--- src/rtl/ccff_chain_loader.sv ---
// ccff_chain_loader
// Loading-side driver for a configuration (ccff) chain. Bitstream words arrive on a
// valid/ready stream and are shifted MSB-first into ccff_head. The bits that fall out
// of ccff_tail are gathered into readback words, first bit out in the MSB.
module ccff_chain_loader #(
  parameter int WORD_W    = 32,
  parameter int CHAIN_LEN = 1024,
  parameter int CNT_W     = $clog2(CHAIN_LEN + 1)
) (
  input  logic              prog_clk,
  input  logic              prog_rst_n,
  input  logic              start,
  output logic              busy,
  output logic              done,
  output logic [CNT_W-1:0]  bit_count,
  input  logic [WORD_W-1:0] bs_data,
  input  logic              bs_valid,
  output logic              bs_ready,
  output logic [WORD_W-1:0] rb_data,
  output logic              rb_valid,
  input  logic              rb_ready,
  output logic              ccff_head,
  input  logic              ccff_tail,
  output logic              ccff_shift_en
);

  localparam int IDX_W = $clog2(WORD_W);
  localparam int COL_W = $clog2(WORD_W + 1);
  localparam logic [CNT_W-1:0] LEN      = CNT_W'(CHAIN_LEN);
  localparam logic [CNT_W-1:0] LEN_M1   = CNT_W'(CHAIN_LEN - 1);
  localparam logic [COL_W-1:0] COL_FULL = COL_W'(WORD_W);
  localparam logic [IDX_W-1:0] IDX_LAST = IDX_W'(WORD_W - 1);

  typedef enum logic [1:0] {
    IDLE,
    LOAD,
    DONE
  } state_t;

  state_t state, state_nxt;

  logic [WORD_W-1:0] in_buf;
  logic              in_full;
  logic [IDX_W-1:0]  in_idx;
  logic [WORD_W-1:0] col_buf;
  logic [COL_W-1:0]  col_cnt;
  logic [COL_W-1:0]  col_pad;

  logic in_load, chain_done, col_full, col_word, shift, accept, xfer, enter_load;

  assign in_load    = (state == LOAD);
  assign chain_done = (bit_count == LEN);
  assign col_full   = (col_cnt == COL_FULL);
  assign col_word   = col_full | (chain_done & (col_cnt != '0));
  assign col_pad    = COL_FULL - col_cnt;
  assign shift      = in_load & in_full & ~chain_done & ~(col_full & rb_valid);
  assign accept     = bs_valid & bs_ready;
  assign xfer       = in_load & col_word & (~rb_valid | rb_ready);
  assign enter_load = start & (state != LOAD);

  assign busy          = in_load;
  assign done          = (state == DONE);
  assign bs_ready      = in_load & ~in_full & ~chain_done;
  assign ccff_head     = in_buf[WORD_W-1];
  assign ccff_shift_en = shift;

  // State register.
  always_ff @(posedge prog_clk or negedge prog_rst_n) begin
    if (!prog_rst_n) state <= IDLE;
    else             state <= state_nxt;
  end

  // Next state: a pass ends once every chain bit is shifted and all readback has drained.
  always_comb begin
    state_nxt = state;
    case (state)
      IDLE: if (start) state_nxt = LOAD;
      LOAD: if (chain_done && (col_cnt == '0) && !rb_valid) state_nxt = DONE;
      DONE: if (start) state_nxt = LOAD;
      default: state_nxt = IDLE;
    endcase
  end

  // Input word buffer and bit counter: load on handshake, shift out MSB on each chain shift.
  always_ff @(posedge prog_clk or negedge prog_rst_n) begin
    if (!prog_rst_n) begin
      in_buf    <= '0;
      in_full   <= 1'b0;
      in_idx    <= '0;
      bit_count <= '0;
    end else if (enter_load) begin
      in_buf    <= '0;
      in_full   <= 1'b0;
      in_idx    <= '0;
      bit_count <= '0;
    end else if (in_load) begin
      if (accept) begin
        in_buf  <= bs_data;
        in_full <= 1'b1;
        in_idx  <= IDX_LAST;
      end else if (shift) begin
        if ((bit_count == LEN_M1) || (in_idx == '0)) begin
          in_buf  <= '0;
          in_full <= 1'b0;
          in_idx  <= '0;
        end else begin
          in_buf <= in_buf << 1;
          in_idx <= in_idx - IDX_W'(1);
        end
      end
      if (shift) bit_count <= bit_count + CNT_W'(1);
    end
  end

  // Readback collector and output register: a full or final partial word moves out
  // left-aligned whenever the output slot is free or being emptied this cycle.
  always_ff @(posedge prog_clk or negedge prog_rst_n) begin
    if (!prog_rst_n) begin
      col_buf  <= '0;
      col_cnt  <= '0;
      rb_data  <= '0;
      rb_valid <= 1'b0;
    end else if (enter_load) begin
      col_buf <= '0;
      col_cnt <= '0;
    end else if (in_load) begin
      if (xfer) begin
        rb_data  <= col_buf << col_pad;
        rb_valid <= 1'b1;
        if (shift) begin
          col_buf <= {{(WORD_W-1){1'b0}}, ccff_tail};
          col_cnt <= COL_W'(1);
        end else begin
          col_buf <= '0;
          col_cnt <= '0;
        end
      end else begin
        if (rb_valid && rb_ready) rb_valid <= 1'b0;
        if (shift) begin
          col_buf <= {col_buf[WORD_W-2:0], ccff_tail};
          col_cnt <= col_cnt + COL_W'(1);
        end
      end
    end
  end

endmodule
--- config.mk ---
export PLATFORM = asap7
export DESIGN_NAME = ccff_chain_loader
export DESIGN_NICKNAME = d
export VERILOG_FILES = /design/src/rtl/ccff_chain_loader.sv
export SDC_FILE = /design/constraint.sdc
export NUM_CORES = 1
export LEC_CHECK = 0
export BUFFER_PORTS_ARGS = -buffer_cell BUFx2_ASAP7_75t_R
export CAP_MARGIN = 20
export CORE_MARGIN = 1.2
export CORE_UTILIZATION = 50
export CORNER = BC
export DETAILED_ROUTE_END_ITERATION = 10
export PLACE_DENSITY = 0.69
export SLEW_MARGIN = 10
export SYNTH_ARGS = -nofsm -noshare
export SYNTH_HDL_FRONTEND = slang
export SYNTH_SLANG_ARGS = --single-unit
--- constraint.sdc ---
# times in ps, capacitances in fF
create_clock -name prog_clk -period 310 [get_ports prog_clk]
set_input_delay 15.5 -clock prog_clk [delete_from_list [all_inputs] [get_ports prog_clk]]
set_output_delay 15.5 -clock prog_clk [all_outputs]
set_load 0.5 [all_outputs]
--- asap7_excerpts/config.mk ---
# From asap7/config.mk (excerpt)
# The design's config.mk overrides what is set with ?=.
export DONT_USE_CELLS          = *x1p*_ASAP7* *xp*_ASAP7*
export DONT_USE_CELLS          += SDF* ICG*
export IO_PLACER_H             ?= M4
export IO_PLACER_V             ?= M5
export MIN_ROUTING_LAYER       ?= M2
export MIN_CLK_ROUTING_LAYER   ?= M4
export MAX_ROUTING_LAYER       ?= M7
--- asap7_excerpts/tech.lef ---
# From asap7/lef/asap7_tech_1x_201209.lef (excerpt)
LAYER M2
  TYPE ROUTING ;
  DIRECTION HORIZONTAL ;
  WIDTH 0.018 ;
  PITCH 0.045 0.036 ;
END M2
LAYER M3
  TYPE ROUTING ;
  DIRECTION VERTICAL ;
  PITCH 0.036 ;
  WIDTH 0.018 ;
END M3
LAYER M4
  TYPE ROUTING ;
  DIRECTION HORIZONTAL ;
  PITCH 0.048 ;
  WIDTH 0.024 ;
END M4
LAYER M5
  TYPE ROUTING ;
  DIRECTION VERTICAL ;
  PITCH 0.048 ;
  WIDTH 0.024 ;
END M5
LAYER M6
  TYPE ROUTING ;
  DIRECTION HORIZONTAL ;
  PITCH 0.064 ;
  WIDTH 0.032 ;
END M6
LAYER M7
  TYPE ROUTING ;
  DIRECTION VERTICAL ;
  PITCH 0.064 ;
  WIDTH 0.032 ;
  TYPE ROUTING ;
  DIRECTION VERTICAL ;
END M7
# From asap7/lef/asap7sc7p5t_28_R_1x_220121a.lef (excerpt)
SITE asap7sc7p5t
  CLASS CORE ;
  SIZE 0.054 BY 0.270 ;
END asap7sc7p5t
--- asap7_excerpts/setRC.tcl ---
# From asap7/setRC.tcl (excerpt)
# kohm/um and fF/um, for estimates until the routed wires are extracted.
set_layer_rc -layer M2 -resistance 4.62311E-02 -capacitance 1.84542E-01
set_layer_rc -layer M3 -resistance 3.63251E-02 -capacitance 1.53955E-01
set_layer_rc -layer M4 -resistance 2.03083E-02 -capacitance 1.89434E-01
set_layer_rc -layer M5 -resistance 1.93005E-02 -capacitance 1.71593E-01
set_layer_rc -layer M6 -resistance 1.18619E-02 -capacitance 1.76146E-01
set_layer_rc -layer M7 -resistance 1.25311E-02 -capacitance 1.47030E-01
set_wire_rc -signal -resistance 3.23151E-02 -capacitance 1.73323E-01
set_wire_rc -clock -resistance 5.13971E-02 -capacitance 1.44549E-01
--- asap7_excerpts/cells.lib ---
/* Parts of the Liberty data used for synthesis and timing (excerpt, values as in the source).
   Cells: for some kinds of gate, the type with the most total area after synthesis (run 1). It also
   covers part of the worst setup path after layout (run 1). Delay tables are given for some arcs of
   that path, cut to the rows and columns near its slews and loads. Of an arc's conditions, only
   those that set its delay on the path are kept. Further tables are examples, with their first few
   index points only. All files have the units and conditions of the first. Other cells, attributes
   and tables are omitted. */
/* asap7/lib/NLDM/asap7sc7p5t_AO_RVT_FF_nldm_211120.lib.gz */
library (asap7sc7p5t_AO_RVT_FF_nldm_211120) {
  delay_model : table_lookup;
  capacitive_load_unit (1,ff);
  leakage_power_unit : "1pW";
  time_unit : "1ps";
  voltage_unit : "1V";
  nom_temperature : 0;
  nom_voltage : 0.77;
  operating_conditions (PVT_0P77V_0C) {
    process : 1;
    temperature : 0;
    voltage : 0.77;
  }
  lu_table_template (delay_template_7x7_x1) {
    variable_1 : input_net_transition;
    variable_2 : total_output_net_capacitance;
  }
  cell (AO31x2_ASAP7_75t_R) {
    area : 0.23328;
    pin (Y) {
      direction : output;
      function : "(A1 * A2 * A3) + (B)";
      max_capacitance : 92.16;
      timing () {
        related_pin : "A3";
        timing_sense : positive_unate;
        timing_type : combinational;
        cell_fall (delay_template_7x7_x1) {
          index_1 ("10, 20, 40");
          index_2 ("1.44, 2.88, 5.76");
          values ( \
            "16.173, 18.4038, 22.2253", \
            "18.3768, 20.6179, 24.4408", \
            "21.7364, 24.0486, 27.9154" \
          );
        }
      }
    }
    pin (A1) {
      direction : input;
      capacitance : 1.23661;
    }
    pin (A2) {
      direction : input;
      capacitance : 1.15767;
    }
    pin (A3) {
      direction : input;
      capacitance : 1.1476;
    }
    pin (B) {
      direction : input;
      capacitance : 0.995971;
    }
  }
  cell (AO32x1_ASAP7_75t_R) {
    area : 0.11664;
    leakage_power () {
      value : 81.0493;
    }
    pin (Y) {
      direction : output;
      function : "(A1 * A2 * A3) + (B1 * B2)";
      max_capacitance : 46.08;
    }
    pin (A1) {
      direction : input;
      capacitance : 0.555933;
    }
    pin (A2) {
      direction : input;
      capacitance : 0.469737;
    }
    pin (A3) {
      direction : input;
      capacitance : 0.517448;
    }
    pin (B1) {
      direction : input;
      capacitance : 0.485909;
    }
    pin (B2) {
      direction : input;
      capacitance : 0.443089;
    }
  }
}
/* asap7/lib/NLDM/asap7sc7p5t_INVBUF_RVT_FF_nldm_220122.lib.gz */
library (asap7sc7p5t_INVBUF_RVT_FF_nldm_211120) {
  lu_table_template (delay_template_7x7_x1) {
    variable_1 : input_net_transition;
    variable_2 : total_output_net_capacitance;
  }
  cell (INVx3_ASAP7_75t_R) {
    area : 0.0729;
    pin (Y) {
      direction : output;
      function : "!A";
      max_capacitance : 92.16;
      timing () {
        related_pin : "A";
        timing_sense : negative_unate;
        timing_type : combinational;
        cell_rise (delay_template_7x7_x1) {
          index_1 ("20, 40, 80");
          index_2 ("5.76, 11.52, 23.04, 46.08");
          values ( \
            "13.0249, 18.538, 28.7518, 48.9035", \
            "17.4437, 24.6843, 35.7871, 55.9873", \
            "23.4641, 32.9358, 47.7739, 70.1984" \
          );
        }
      }
    }
    pin (A) {
      direction : input;
      capacitance : 1.95945;
    }
  }
}
/* asap7/lib/NLDM/asap7sc7p5t_OA_RVT_FF_nldm_211120.lib.gz */
library (asap7sc7p5t_OA_RVT_FF_nldm_211120) {
  lu_table_template (delay_template_7x7_x1) {
    variable_1 : input_net_transition;
    variable_2 : total_output_net_capacitance;
  }
  power_lut_template (power_template_7x7_x1) {
    variable_1 : input_transition_time;
    variable_2 : total_output_net_capacitance;
  }
  cell (OA211x2_ASAP7_75t_R) {
    area : 0.11664;
    leakage_power () {
      value : 109.87;
    }
    pin (Y) {
      direction : output;
      function : "(A1 * B * C) + (A2 * B * C)";
      max_capacitance : 92.16;
      internal_power () {
        related_pin : "C";
        when : "(!A1 * A2 * B)";
        rise_power (power_template_7x7_x1) {
          index_1 ("5, 10");
          index_2 ("1.44, 2.88, 5.76");
          values ( \
            "0.241871, 0.248194, 0.257926", \
            "0.239628, 0.245737, 0.255553" \
          );
        }
      }
    }
    pin (A1) {
      direction : input;
      capacitance : 0.541166;
    }
    pin (A2) {
      direction : input;
      capacitance : 0.570419;
    }
    pin (B) {
      direction : input;
      capacitance : 0.437017;
    }
    pin (C) {
      direction : input;
      capacitance : 0.447261;
    }
  }
  cell (OAI22x1_ASAP7_75t_R) {
    area : 0.1458;
    pin (Y) {
      direction : output;
      function : "(!A1 * !A2) + (!B1 * !B2)";
      max_capacitance : 46.08;
      timing () {
        related_pin : "A2";
        timing_sense : negative_unate;
        timing_type : combinational;
        when : "(!A1 * B1 * !B2)";
        cell_fall (delay_template_7x7_x1) {
          index_1 ("20, 40, 80");
          index_2 ("0.72, 1.44");
          values ( \
            "10.3828, 12.3343", \
            "12.8681, 15.4602", \
            "15.8736, 19.3218" \
          );
        }
      }
    }
    pin (A1) {
      direction : input;
      capacitance : 1.19764;
    }
    pin (A2) {
      direction : input;
      capacitance : 1.33519;
    }
    pin (B1) {
      direction : input;
      capacitance : 1.10439;
    }
    pin (B2) {
      direction : input;
      capacitance : 1.24926;
    }
  }
}
/* asap7/lib/NLDM/asap7sc7p5t_SIMPLE_RVT_FF_nldm_211120.lib.gz */
library (asap7sc7p5t_SIMPLE_RVT_FF_nldm_250407) {
  lu_table_template (delay_template_7x7) {
    variable_1 : input_net_transition;
    variable_2 : total_output_net_capacitance;
  }
  cell (AND5x2_ASAP7_75t_R) {
    area : 0.2916;
    pin (Y) {
      direction : output;
      function : "(A * B * C * D * E)";
      max_capacitance : 368.64;
      timing () {
        related_pin : "A";
        timing_sense : positive_unate;
        timing_type : combinational;
        cell_fall (delay_template_7x7) {
          index_1 ("40, 80, 160");
          index_2 ("5.76, 11.52");
          values ( \
            "30.2858, 37.3392", \
            "37.1852, 44.3517", \
            "46.8937, 54.3743" \
          );
        }
      }
    }
    pin (A) {
      direction : input;
      capacitance : 1.08663;
    }
    pin (B) {
      direction : input;
      capacitance : 1.0386;
    }
    pin (C) {
      direction : input;
      capacitance : 1.07039;
    }
    pin (D) {
      direction : input;
      capacitance : 1.03709;
    }
    pin (E) {
      direction : input;
      capacitance : 1.02537;
    }
  }
  cell (OR3x2_ASAP7_75t_R) {
    area : 0.10206;
    pin (Y) {
      direction : output;
      function : "(A) + (B) + (C)";
      max_capacitance : 92.16;
      timing () {
        related_pin : "C";
        timing_sense : positive_unate;
        timing_type : combinational;
        cell_fall (delay_template_7x7) {
          index_1 ("5, 10");
          index_2 ("5.76, 11.52, 23.04");
          values ( \
            "32.0677, 39.999, 54.1627", \
            "32.9567, 40.8896, 55.0685" \
          );
        }
      }
    }
    pin (A) {
      direction : input;
      capacitance : 0.654571;
    }
    pin (B) {
      direction : input;
      capacitance : 0.613134;
    }
    pin (C) {
      direction : input;
      capacitance : 0.643408;
    }
  }
}
/* asap7/lib/NLDM/asap7sc7p5t_SEQ_RVT_FF_nldm_220123.lib */
library (asap7sc7p5t_SEQ_RVT_FF_nldm_220123) {
  lu_table_template (delay_template_7x7) {
    variable_1 : input_net_transition;
    variable_2 : total_output_net_capacitance;
  }
  power_lut_template (passive_power_template_7x1) {
    variable_1 : input_transition_time;
  }
  cell (DFFASRHQNx1_ASAP7_75t_R) {
    area : 0.37908;
    leakage_power () {
      value : 190.671;
    }
    pin (QN) {
      direction : output;
      function : "IQN";
      max_capacitance : 46.08;
      timing () {
        related_pin : "CLK";
        timing_sense : non_unate;
        timing_type : rising_edge;
        cell_fall (delay_template_7x7) {
          index_1 ("5, 10, 20");
          index_2 ("2.88, 5.76, 11.52");
          values ( \
            "46.7566, 56.3899, 71.9257", \
            "48.2945, 57.9249, 73.4601", \
            "51.0991, 60.73, 76.2625" \
          );
        }
      }
    }
    pin (CLK) {
      direction : input;
      capacitance : 0.503152;
      internal_power () {
        when : "(!D * !RESETN * !SETN * !QN)";
        rise_power (passive_power_template_7x1) {
          index_1 ("5, 10");
          values ( \
            "0.3345, 0.32966" \
          );
        }
      }
    }
    pin (D) {
      direction : input;
      capacitance : 0.623429;
    }
    pin (RESETN) {
      direction : input;
      capacitance : 0.802909;
    }
    pin (SETN) {
      direction : input;
      capacitance : 1.16446;
    }
    ff (IQN,IQNN) {
      clear : "!SETN";
      clocked_on : "CLK";
      next_state : "!D";
      preset : "!RESETN";
    }
  }
}
* Word-level counts from Yosys, hierarchy flattened
Cells that the tools add are included.
Word-level totals: word-level logic and storage cells 96, input bits 38, register bits after elaboration 122, output and inout port bits 49
Operators by class: eq/ne operators 8, add/sub/neg operators 4, reduce and logical (&&, ||, !) cells 23, bitwise operators 18, mux-type cells 33, shifts and indexed selects 1
Operators by type and width (count):
- $mux 32 | 9
- $mux 11 | 3
- $shl 32x6->32 | 1
- $mux 5 | 5
- $mux 6 | 4
- $add 11x1->11 const B | 1
- $and 1x1->1 | 11
- $eq 11x10->1 const B | 1
- $eq 11x11->1 const B | 1
- $mux 1 | 9
- $reduce_and 3->1 | 3
- $reduce_bool 3->1 | 3
- $reduce_and 2->1 | 4
- $add 6x1->6 const B | 1
- $eq 6x6->1 const B | 1
- $logic_not 6->1 | 1
- $ne 2x1->1 const B | 3
- $reduce_bool 2->1 | 3
- $reduce_bool 6->1 | 1
- $sub 6x6->6 const A | 1
- $logic_not 5->1 | 1
- $not 1->1 | 5
- $sub 5x1->5 const B | 1
- $mux 2 | 2
- other kinds (9) | 12

* Logic depth before layout (Yosys ltp)
Gate-level depths: netlist (run 1).
depth in word-level cells 8, gate-level depth with buffers 9

* Least setup slack after synthesis (run 1)
No wires, ideal clock.
path type reg-to-reg, start point reg col_cnt[4], end point reg bit_count[7], clock period less this slack 240.5 ps, arrival 225.4 ps, path buffers 1, path slack 69.5 ps, cell stages (with the launch flop) 8, library setup time 15.1 ps, path through DFFASRHQNx1 -> AND5x2 -> AO31x2 -> OR3x2 -> BUFx6f -> OR4x1 -> OA21x2 -> NOR3x2
On the way: cells in the longest elaborated chain, start to end 6
RTL lines:
- start, declared | line 46 | logic [COL_W-1:0] col_cnt;
- start signal, assigned | line 141 | col_cnt <= col_cnt + COL_W'(1);
- $eq 6x6->1 | line 53 | assign col_full = (col_cnt == COL_FULL);
- $and 1x1->1 | line 56 | assign shift = in_load & in_full & ~chain_done & ~(col_full & rb_valid);
- $not 1->1 | line 56
- $and 1x1->1 | line 56
- $reduce_bool 2->1 (no line)
- $reduce_and 2->1 (no line)
- end signal, assigned | line 111 | if (shift) bit_count <= bit_count + CNT_W'(1);
- end, declared | line 15 | output logic [CNT_W-1:0] bit_count,
No other way between the ends. A chain may end at the register's enable or synchronous reset.

* Final worst setup path (run 1)
start point reg col_cnt[0], end point reg col_buf[21]
On the way: cells in the longest elaborated chain, start to end 8
RTL lines:
- $reduce_bool 6->1 | line 54 | assign col_word = col_full | (chain_done & (col_cnt != '0));
- $and 1x1->1 | line 54
- $or 1x1->1 | line 54
- $and 1x1->1 (2 in series) | line 58 | assign xfer = in_load & col_word & (~rb_valid | rb_ready);
- $mux 32 | line 127 | if (xfer) begin
- $mux 32 | line 126 | end else if (in_load) begin
- $mux 32 | line 123 | end else if (enter_load) begin
- end signal, assigned | line 131 | col_buf <= {{(WORD_W-1){1'b0}}, ccff_tail};
- end signal, assigned | line 140 | col_buf <= {col_buf[WORD_W-2:0], ccff_tail};
- end, declared | line 45 | logic [WORD_W-1:0] col_buf;
Several ways; a longest one is shown, not always the timed one. The select of a mux whose other input is x is not followed.

* Cells and area after synthesis (run 1), for the excerpt's cell types
Cells by type:
- DFFASRHQNx1 | count 122, area of all instances 46.248 sq um
- OA211x2 | count 65, area of all instances 7.582 sq um
- OAI22x1 | count 40, area of all instances 5.832 sq um
- AO32x1 | count 48, area of all instances 5.599 sq um
- AND5x2 | count 2, area of all instances 0.583 sq um
- AO31x2 | count 2, area of all instances 0.467 sq um
- OR3x2 | count 1, area of all instances 0.102 sq um
- INVx3 | count 1, area of all instances 0.073 sq um
- types not in the excerpt (29) | count 488, area of all instances 44.134 sq um
- total | count 769, area of all instances 110.618 sq um

* Slew, load and delay along the final worst setup path (run 1)
Loads are pin plus wire capacitance. Wire resistance can move a delay away from a plain table lookup.
Start of the path: path type reg-to-reg, launch clock arrival 60.8 ps
Arc by arc:
- DFFASRHQNx1 | timing arc CLK->QN, transitions rise->fall, wire delay to the input 0.0 ps, slew at the input 11.7 ps, fanout 10, output load 8.68 fF, arc delay 65.9 ps
- AND5x2 | timing arc A->Y, transitions fall->fall, wire delay to the input 0.8 ps, slew at the input 57.0 ps, fanout 6, output load 6.07 fF, arc delay 33.4 ps
- AO31x2 | timing arc A3->Y, transitions fall->fall, wire delay to the input 0.3 ps, slew at the input 20.2 ps, fanout 1, output load 0.76 fF, arc delay 17.3 ps
- OR3x2 | timing arc C->Y, transitions fall->fall, wire delay to the input 0.1 ps, slew at the input 5.4 ps, fanout 11, output load 11.19 fF, arc delay 38.0 ps
- INVx3 | timing arc A->Y, transitions fall->rise, wire delay to the input 2.7 ps, slew at the input 38.3 ps, fanout 17, output load 14.73 fF, arc delay 25.8 ps
- AO211x2 | timing arc C->Y, transitions rise->rise, wire delay to the input 4.4 ps, slew at the input 41.3 ps, fanout 6, output load 8.90 fF, arc delay 35.7 ps
- BUFx6f | timing arc A->Y, transitions rise->rise, wire delay to the input 1.6 ps, slew at the input 33.3 ps, fanout 27, output load 39.42 fF, arc delay 29.9 ps
- OAI22x1 | timing arc A2->Y, transitions rise->fall, wire delay to the input 11.9 ps, slew at the input 59.7 ps, fanout 1, output load 0.93 fF, arc delay 15.2 ps
End of the path: arrival 343.8 ps, data required time 363.5 ps, path slack 19.7 ps

==> results of run 1 <==
## power breakdown
group / switching (mW) / internal (mW)
Clock: 0.308 / 0.343
Combinational: 1.31 / 1.25
Sequential: 0.227 / 0.846
Total: 1.85 / 2.44
## layout by cell type, fill, tap and decap left out, types with 11 or more instances in the layout
cell type / instances
AO221x1: 12
OA211x2: 65
AO22x1: 32
BUFx10: 16
AO32x1: 48
AND2x2: 23
NOR2x1: 15
OR2x2: 36
OR3x1: 42
OA21x2: 28
NAND2x1: 22
BUFx2: 164
AO21x1: 33
INVx1: 87
OAI21x1: 13
AOI21x1: 11
BUFx3: 14
AND3x1: 25
DFFASRHQNx1: 122
OAI22x1: 40
TIEHIx1: 122
## worst min-delay path by stage
stage / endpoint / slack (ps) / cells past startpoint
after floorplan: bit_count[0] / -1 / 0
after global placement: bit_count[7] / 28 / 1
after detailed placement: col_buf[0] / 30 / 2
after CTS: in_buf[6] / 2 / 5
after global routing: in_buf[26] / 3 / 5
final: in_buf[7] / 3 / 5
## final cells by class
class / count / area share, %
tie: 122 / 3.99
inverter: 90 / 2.98
timing repair buffer: 183 / 10.5
multi-input combinational: 489 / 41.1
clock buffer: 17 / 2.52
clock inverter: 15 / 2.10
tap: 108 / 2.35
sequential: 122 / 34.5
## per-layer routing
| layer | track usage, % | vias up | part of all wire (%) |
|---|---|---|---|
| M7 | 0 | - | 0 |
| M6 | 0 | 0 | 0 |
| M5 | 1.94 | 0 | 2.1 |
| M4 | 2.63 | 56 | 9.3 |
| M3 | 18.7 | 501 | 49 |
| M2 | 24.5 | 4833 | 39 |
| M1 | - | 3228 | - |
## sequential cells by signal, summed over array words and instances (netlist names)
register and cells:
col_cnt 6, in_idx 5, bit_count 11, state 2, rb_data 32, in_full 1, in_buf 32, rb_valid 1
col_buf 32
## kinds of logic after synthesis
| kind of cell | Yosys count | synth area share (%) |
|---|---|---|
| compound gates | 297 | 32.9 |
| simple gates | 181 | 15.2 |
| buf+inv | 157 | 8.46 |
| flops | 122 | 41.8 |
| xor+xnor | 11 | 1.59 |
| other cells | 1 | 0.0395 |
## cells in the mapped netlist, drive strengths merged, types with 23 or more instances
| library cell | count | area [µm²] |
|---|---|---|
| AO22 | 32 | 4.20 |
| INV | 90 | 3.99 |
| OR3 | 43 | 3.78 |
| AND3 | 25 | 2.19 |
| AO21 | 33 | 2.89 |
| DFFASRHQN | 122 | 46.2 |
| BUF | 67 | 5.37 |
| OA211 | 65 | 7.58 |
| OAI22 | 40 | 5.83 |
| OA21 | 28 | 2.86 |
| OR2 | 36 | 3.15 |
| AND2 | 23 | 2.01 |
| AO32 | 48 | 5.60 |
## timing repair
item | in CTS | in global routing
gates resized for setup | 0 | 0
endpoints found under the hold margin | 84 | 0
setup endpoints to repair | 0 | 0
hold buffers | 79 | 0
## per-stage QoR
stage               setup WS (ps)  total power [mW]  cells
floorplan                    69.5              3.33    890
global placement             35.9              3.59   1034
detailed placement           32.9              3.60   1035
CTS                          29.2              4.28   1146
global route                 14.6              4.44   1146
finish                       19.7              4.29   1146
## critical path: stages (launching register included)
cell	delay, ps
DFFASRHQNx1	66
AND5x2	33
AO31x2	17
OR3x2	38
INVx3	26
AO211x2	36
BUFx6f	30
OAI22x1	15
==> flow_metrics.tcl, run 1 <==
set metrics [dict create \
    status "completed" \
    num_vias 8618 \
    path_clk_slew_ps 15 \
    worst_hold_slack_ps 2.97 \
    critical_path_at_ps 344 \
    yosys_register_bits 122 \
    worst-path-max-fanout 27 \
    pin_count 87 \
    drt_pre_antenna_iters 4 \
    fin_crit_ps 290 \
    gp_congestion 0.569 \
    iteration_0_drc_markers 290 \
    hpwl_mm 1.66 \
    hold_violation_total_from_the_final_report 0 \
    initial_core_util_pct 51.3 \
    synth_sequential_area_ratio_pct 41.8 \
    timing.rr.end "col_buf[21]" \
    nets 1063 \
    tightestPinTransition_ps 165 \
    hold_removal_path_class "input pin to register" \
    timing.critical_path.from_type "register" \
    htree_levels 4 \
    yosys_warnings 1 \
    syn_avg_cell_area_um2 0.144 \
    final_area_um2 134 \
    fraction_of_synthesis_flops_using_an_asynchronous_set_or_reset_pin_pct 100 \
    height_of_the_die_um 17.3 \
    critPathKind "register to register" \
    netlist_instances 769 \
    slew_violations 0 \
    grt_use_total_pct 9.74 \
    power_per_cell_area_nw_per_um2 32000 \
    m4WireLength_um 224 \
    ir_worst_vdd_mv 10.3 \
    timing.critical_path.to_type "register" \
    core_um2 216 \
    totalWireLength_mm 2.40 \
    fp.dieArea_um2 298 \
    synthesis.area_um2 111 \
    worstSetupEndpoint "col_buf[21]" \
    post_cts_setup_inserts 0 \
    drv_cap 0 \
    reg_to_reg_start "col_cnt[0]" \
    count_of_clock_tree_sinks 122 \
    worst_r2r_path_depth 7 \
    fmax_mhz 3450 \
    via_per_inst 7.52 \
    unrepaired_setup_endpoints_after_global_routing "no" \
    r2r_setup_slack_ps 20 \
    final_layout_size_suffix_gt1_share_pct 38.0 \
    clkLatencyLatePin_ps 63 \
    tritoncts.num_buffers 17 \
    yosys_most_used_dff "DFFASRHQNx1" \
    setup.worst_path.start "col_cnt[0]" \
    io_buffers 86 \
    drc 0 \
    clockRootBuffer "BUFx4" \
    grt_overflow_total 0 \
    m3_wirelength_mm 1.18 \
    fillers 1169 \
    static-leakage-power_nw 65.3 \
    total_number_of_placement_rows 54 \
    finalSetupTns_ps 0 \
    cp.required_ps 364 \
    first_global_vias 7852 \
    hold_path.startpoint "bs_data[7]" \
    largest_net_degree_at_the_start_of_global_routing 44 \
    p_r_area_growth_vs_syn_pct 21.0 \
    headroom_to_the_max_slew_limit_pct 48.3 \
    drtAntennaViolNets 0 \
    die-width_um 17.3 \
    dpl_cell_area_um2 122 \
    num_antenna_cells 0 \
    m2Wirelength_um 945 \
    seq_area_um2 46.2 \
    grt_first_pass_wirelength_mm 3.91 \
    finish.utilization_pct 62.1 \
    tritoncts "built" \
    netlist-cell-type-count 37 \
    fin_worst_skew_ps 4.43 \
    clockBufferDepth 2 \
    route.detailed.wl_per_inst_um 2.09 \
    post-route-period-util_pct 93.6 \
    multi_input_gate_area_in_the_final_layout_um2 55.0 \
    setup_viol 0 \
]
(Power assumes the default switching activity.)
==> run 2: changes to the inputs <==
Settings changed: CORE_UTILIZATION 50 to 55, PLACE_DENSITY 0.69 to 0.75.
==> run 2 against run 1 <==
- setup slack better by 3.0 ps
- non-clock buffer count is 1 lower
- clock-buffer cell count increased by 1
- combinational power hardly changed
- fmax increased by 1.0%
- power down 0.13%
- sequential share of layout area is 0.24 points higher
- final cell count is 0.61% lower
- critical path depth is 2 lower
- flip-flop and latch count stayed put
- clock skew down 0.24 ps
- critical path type is now register to primary output
- largest cell class unchanged
==> flow_metrics.tcl, run 2 (synthesis results as in run 1) <==
set metrics [dict create \
    status "completed" \
    fin_crit_ps 287 \
    via_per_inst 7.77 \
    route.detailed.wl_per_inst_um 2.11 \
    num_antenna_cells 0 \
    grt_overflow_total 0 \
    count_of_clock_tree_sinks 122 \
    fp.dieArea_um2 275 \
    drc 0 \
    die-width_um 16.6 \
    initial_core_util_pct 57.0 \
    drtAntennaViolNets 0 \
    io_buffers 86 \
    clkLatencyLatePin_ps 63 \
    power_per_cell_area_nw_per_um2 32200 \
    critical_path_at_ps 272 \
    final_layout_size_suffix_gt1_share_pct 37.9 \
    grt_use_total_pct 10.5 \
    nets 1062 \
    fillers 965 \
    clockRootBuffer "BUFx4" \
    seq_area_um2 46.2 \
    num_vias 8845 \
    timing.critical_path.to_type "primary output" \
    gp_congestion 0.578 \
    hold_removal_path_class "input pin to async pin" \
    height_of_the_die_um 16.6 \
    htree_levels 4 \
    unrepaired_setup_endpoints_after_global_routing "no" \
    hold_violation_total_from_the_final_report 0 \
    total_number_of_placement_rows 51 \
    tritoncts "built" \
    final_common_cell "BUFx2" \
    ir_worst_vdd_mv 10.7 \
    critPathKind "register to primary output" \
    finalSetupTns_ps 0 \
    tightestPinTransition_ps 187 \
    cp.required_ps 295 \
    grt_first_pass_wirelength_mm 3.91 \
    finish.utilization_pct 68.5 \
    fin_worst_skew_ps 4.19 \
    largest_registers_in_the_final_layout "col_buf (32), in_buf (32), rb_data (32)" \
    worst-path-max-fanout 36 \
    multi_input_gate_area_in_the_final_layout_um2 55.0 \
    clockBufferDepth 2 \
    timing.critical_path.from_type "register" \
    post-route-period-util_pct 92.7 \
    slew_violations 0 \
    largest_net_degree_at_the_start_of_global_routing 61 \
    first_global_vias 7932 \
    layout.cells.most_common_list "162 x BUFx2, 122 x DFFASRHQNx1, 122 x TIEHIx1" \
    hpwl_mm 1.68 \
    pin_count 87 \
    drt_pre_antenna_iters 4 \
    tritoncts.num_buffers 17 \
    iteration_0_drc_markers 372 \
    setup_viol 0 \
    fmax_mhz 3480 \
    totalWireLength_mm 2.40 \
    headroom_to_the_max_slew_limit_pct 41.5 \
    p_r_area_growth_vs_syn_pct 20.2 \
    path_clk_slew_ps 12 \
    core_um2 194 \
    static-leakage-power_nw 65.1 \
    drv_cap 0 \
]
-- run 2: cell types whose count changed in the layout (fill, tap and decap cells not counted), sizes merged --
cell,previous run,this run
CKINVDC,6,3
INV,99,101
-- run 2: worst paths after layout --
check	slack, ps	depth (start not counted)	end	startpoint
max	23	5	bs_ready	bit_count[8]
min	0.1	3	col_buf[6]	prog_rst_n
max reg2reg	32	7	in_buf[29]	bit_count[8]
min reg2reg	39	1	rb_data[28]	rb_data[28]
max in group asynchronous	244	4	rb_data[27]	prog_rst_n
min in group prog_clk	1	5	col_buf[0]	ccff_tail
-- run 2: where the power goes --
| group | switching, mW | internal [mW] |
|---|---|---|
| registers | 0.229 | 0.847 |
| clock network | 0.290 | 0.358 |
| logic | 1.31 | 1.25 |
-- run 2: final cells by class --
class | count | area share [%]
tie | 122 | 4.01
clock inverter | 14 | 1.48
clock buffer | 18 | 2.71
multi-input combinational | 489 | 41.3
sequential | 122 | 34.8
timing repair buffer | 182 | 10.4
inverter | 90 | 3.01
tap | 102 | 2.24
-- run 2: repair_timing --
| action | in CTS | in global routing |
|---|---|---|
| gates resized for setup | 0 | 0 |
| setup buffers | 0 | 0 |
| hold buffers | 77 | 0 |
| hold endpoints to repair | 111 | 0 |
-- run 2: critical path: stages (launching register included) --
cell	delay, ps
DFFASRHQNx1	53
AND4x1	28
AND5x2	40
NOR3x1	26
BUFx3	35
BUFx2	23
-- run 2: layer usage --
layer  share of wire [%]  GRT usage (%)  vias to the layer above  wire length (µm)
M1                     -              -                     3226                 -
M5                   2.0           2.30                        0                49
M2                    37           25.3                     4852               880
M7                     0              0                        -                 0
M6                     0              0                        0                 0
M4                    11           2.84                       61               273
M3                    50           20.9                      706              1200
-- run 2: through the flow --
| step | power, mW | cell area [µm²] | hold WS [ps] | worst slack (ps) | cells |
|---|---|---|---|---|---|
| after floorplan | 3.33 | 116 | -1.40 | 69.5 | 890 |
| after global placement | 3.56 | 122 | 30.4 | 47.9 | 1030 |
| after detailed placement | 3.60 | 122 | 30.0 | 42.1 | 1030 |
| after CTS | 4.27 | 133 | 0.937 | 21.8 | 1139 |
| after global routing | 4.43 | 133 | 0.889 | 13.1 | 1139 |
| final | 4.28 | 133 | 0.104 | 22.7 | 1139 |
==> run 3: changes to the inputs <==
Settings changed: CORE_UTILIZATION 55 to 54, PLACE_DENSITY 0.75 to 0.77.
Clock period 310 ps to 240 ps, I/O delays scaled along.
==> run 3 against run 2 <==
- the flow now finishes with violations (setup timing)
- clock power grew 24%
- sequential power up 20%
- power rose by 41%
- hold slack gained 0.53 ps
- critical path depth up 4
- non-clock buffer count rose by 90
- setup slack worse by 24 ps
- clock skew is 0.43 ps higher
- via count rose by 5.7%
- largest cell class unchanged
==> flow_metrics.tcl, run 3 (synthesis results as in run 1) <==
set metrics [dict create \
    drv_cap 0 \
    timing.critical_path.to_type "register" \
    final_layout_size_suffix_gt1_share_pct 43.4 \
    tritoncts "built" \
    largest_net_degree_at_the_start_of_global_routing 46 \
    htree_levels 4 \
    path_delay_family "compound AO/OA/AOI/OAI gates" \
    grt_use_total_pct 11.3 \
    layout.cells.most_common_list "173 x BUFx2, 122 x DFFASRHQNx1, 122 x TIEHIx1" \
    worst_hold_slack_ps 0.636 \
    timing.critical_path.from_type "register" \
    final_common_cell "BUFx2" \
    critPathKind "register to register" \
    first_global_vias 8263 \
    setup_slack_ps -1.69 \
    largest_registers_in_the_final_layout "col_buf (32), in_buf (32), rb_data (32)" \
    headroom_to_the_max_slew_limit_pct 64.6 \
    clockBufferDepth 2 \
    via_per_inst 7.59 \
    drt_pre_antenna_iters 5 \
    fin_crit_ps 242 \
    iteration_0_drc_markers 347 \
    finalSetupTns_ps -1.69 \
    worstPathCellList "BUFx6f -> BUFx6f -> BUFx6f -> OR2x2 -> OA211x2 -> OA21x2 -> OR4x1 -> OA211x2 -> OAI22x1" \
    ir_worst_vdd_mv 12.4 \
    clockRootBuffer "BUFx4" \
    clkLatencyLatePin_ps 63 \
    crit_buf_inv 3 \
    cp.required_ps 286 \
    fin_worst_skew_ps 4.62 \
    grt_first_pass_wirelength_mm 4.17 \
    worst-path-max-fanout 10 \
    setup_viol 1 \
    tightestPinTransition_ps 113 \
    pin_count 87 \
    gp_congestion 0.595 \
    hold_removal_path_class "input pin to async pin" \
    violations "setup timing" \
    count_of_clock_tree_sinks 122 \
    die-width_um 16.7 \
    num_vias 9351 \
    critical_path_at_ps 287 \
    status "finished, violations left" \
    fp.dieArea_um2 279 \
    fmax_mhz 4140 \
    p_r_area_growth_vs_syn_pct 29.0 \
    static-leakage-power_nw 75.5 \
    unrepaired_setup_endpoints_after_global_routing "yes" \
    grt_overflow_total 0 \
    route.detailed.wl_per_inst_um 2.16 \
    drc 0 \
    drtAntennaViolNets 0 \
    slew_violations 0 \
    num_antenna_cells 0 \
    total_number_of_placement_rows 52 \
    cp_slowest_cell "DFFASRHQNx1" \
    height_of_the_die_um 16.7 \
    initial_core_util_pct 55.3 \
    io_buffers 86 \
    nets 1153 \
    hold_violation_total_from_the_final_report 0 \
    critical-path-max-stage-delay_ps 45 \
    tritoncts.num_buffers 17 \
    totalWireLength_mm 2.66 \
    post-route-period-util_pct 101 \
    path_clk_slew_ps 12 \
    power_per_cell_area_nw_per_um2 42400 \
    hpwl_mm 1.78 \
    core_um2 200 \
    timing.critical_path.mode_cell "BUFx6f" \
]
[run 3: metrics by stage]
step	std cells	setup slack [ps]	instance area [µm²]	power (mW)	util [%]
2_1_floorplan	890	0.672	116	4.30	-
3_3_place_gp	1085	0.694	127	4.91	63.6
3_5_place_dp	1085	-3.56	127	4.94	63.6
4_1_cts	1217	-0.663	140	5.87	70.1
5_1_grt	1232	-5.75	143	6.25	71.3
6_report	1232	-1.69	143	6.05	71.3
[run 3: timing repair]
action                                  4_1_cts  5_1_grt
hold endpoints to repair                     84        0
gates resized for setup                      15       20
cloned                                        5        2
setup buffers                                11       13
pin swaps                                     3       14
hold buffers                                 85        0
endpoints found under the setup margin       44       93
[run 3: final timing paths]
check	start	endpoint	slack, ps	depth (start not counted)
worst max-delay path	col_cnt[1]	rb_data[27]	-2	9
worst min-delay path	prog_rst_n	in_buf[13]	0.6	5
worst max register to register	col_cnt[1]	rb_data[27]	-2	9
worst min register to register	col_buf[31]	col_buf[31]	39	1
max in group asynchronous	prog_rst_n	col_cnt[0]	188	5
min in group prog_clk	bs_data[17]	in_buf[17]	2	5
[run 3: layout make-up]
cell class                 count  area, µm²
fill                         942       57.5
clock buffer                  17       3.37
tap                          104       3.03
clock inverter                15       1.78
tie                          122       5.34
sequential                   122       46.2
multi-input combinational    490       55.5
timing repair buffer         272       23.4
inverter                      90       4.01
[run 3: power by group]
| part | total [mW] | internal [mW] | switching, mW |
|---|---|---|---|
| clock | 0.804 | 0.434 | 0.370 |
| sequential | 1.30 | 1.09 | 0.210 |
| combinational | 3.95 | 2.03 | 1.92 |
[run 3: worst min-delay path, stage by stage]
cell    delay [ps]
BUFx2           10
BUFx2           11
BUFx2           11
BUFx3           16
BUFx6f          23
[run 3: per-layer routing]
layer | track usage, % | wire (µm)
M4 | 2.14 | 312
M3 | 21.9 | 1310
M2 | 28.3 | 963
M5 | 2.89 | 75
M7 | 0 | 0
M6 | 0 | 0
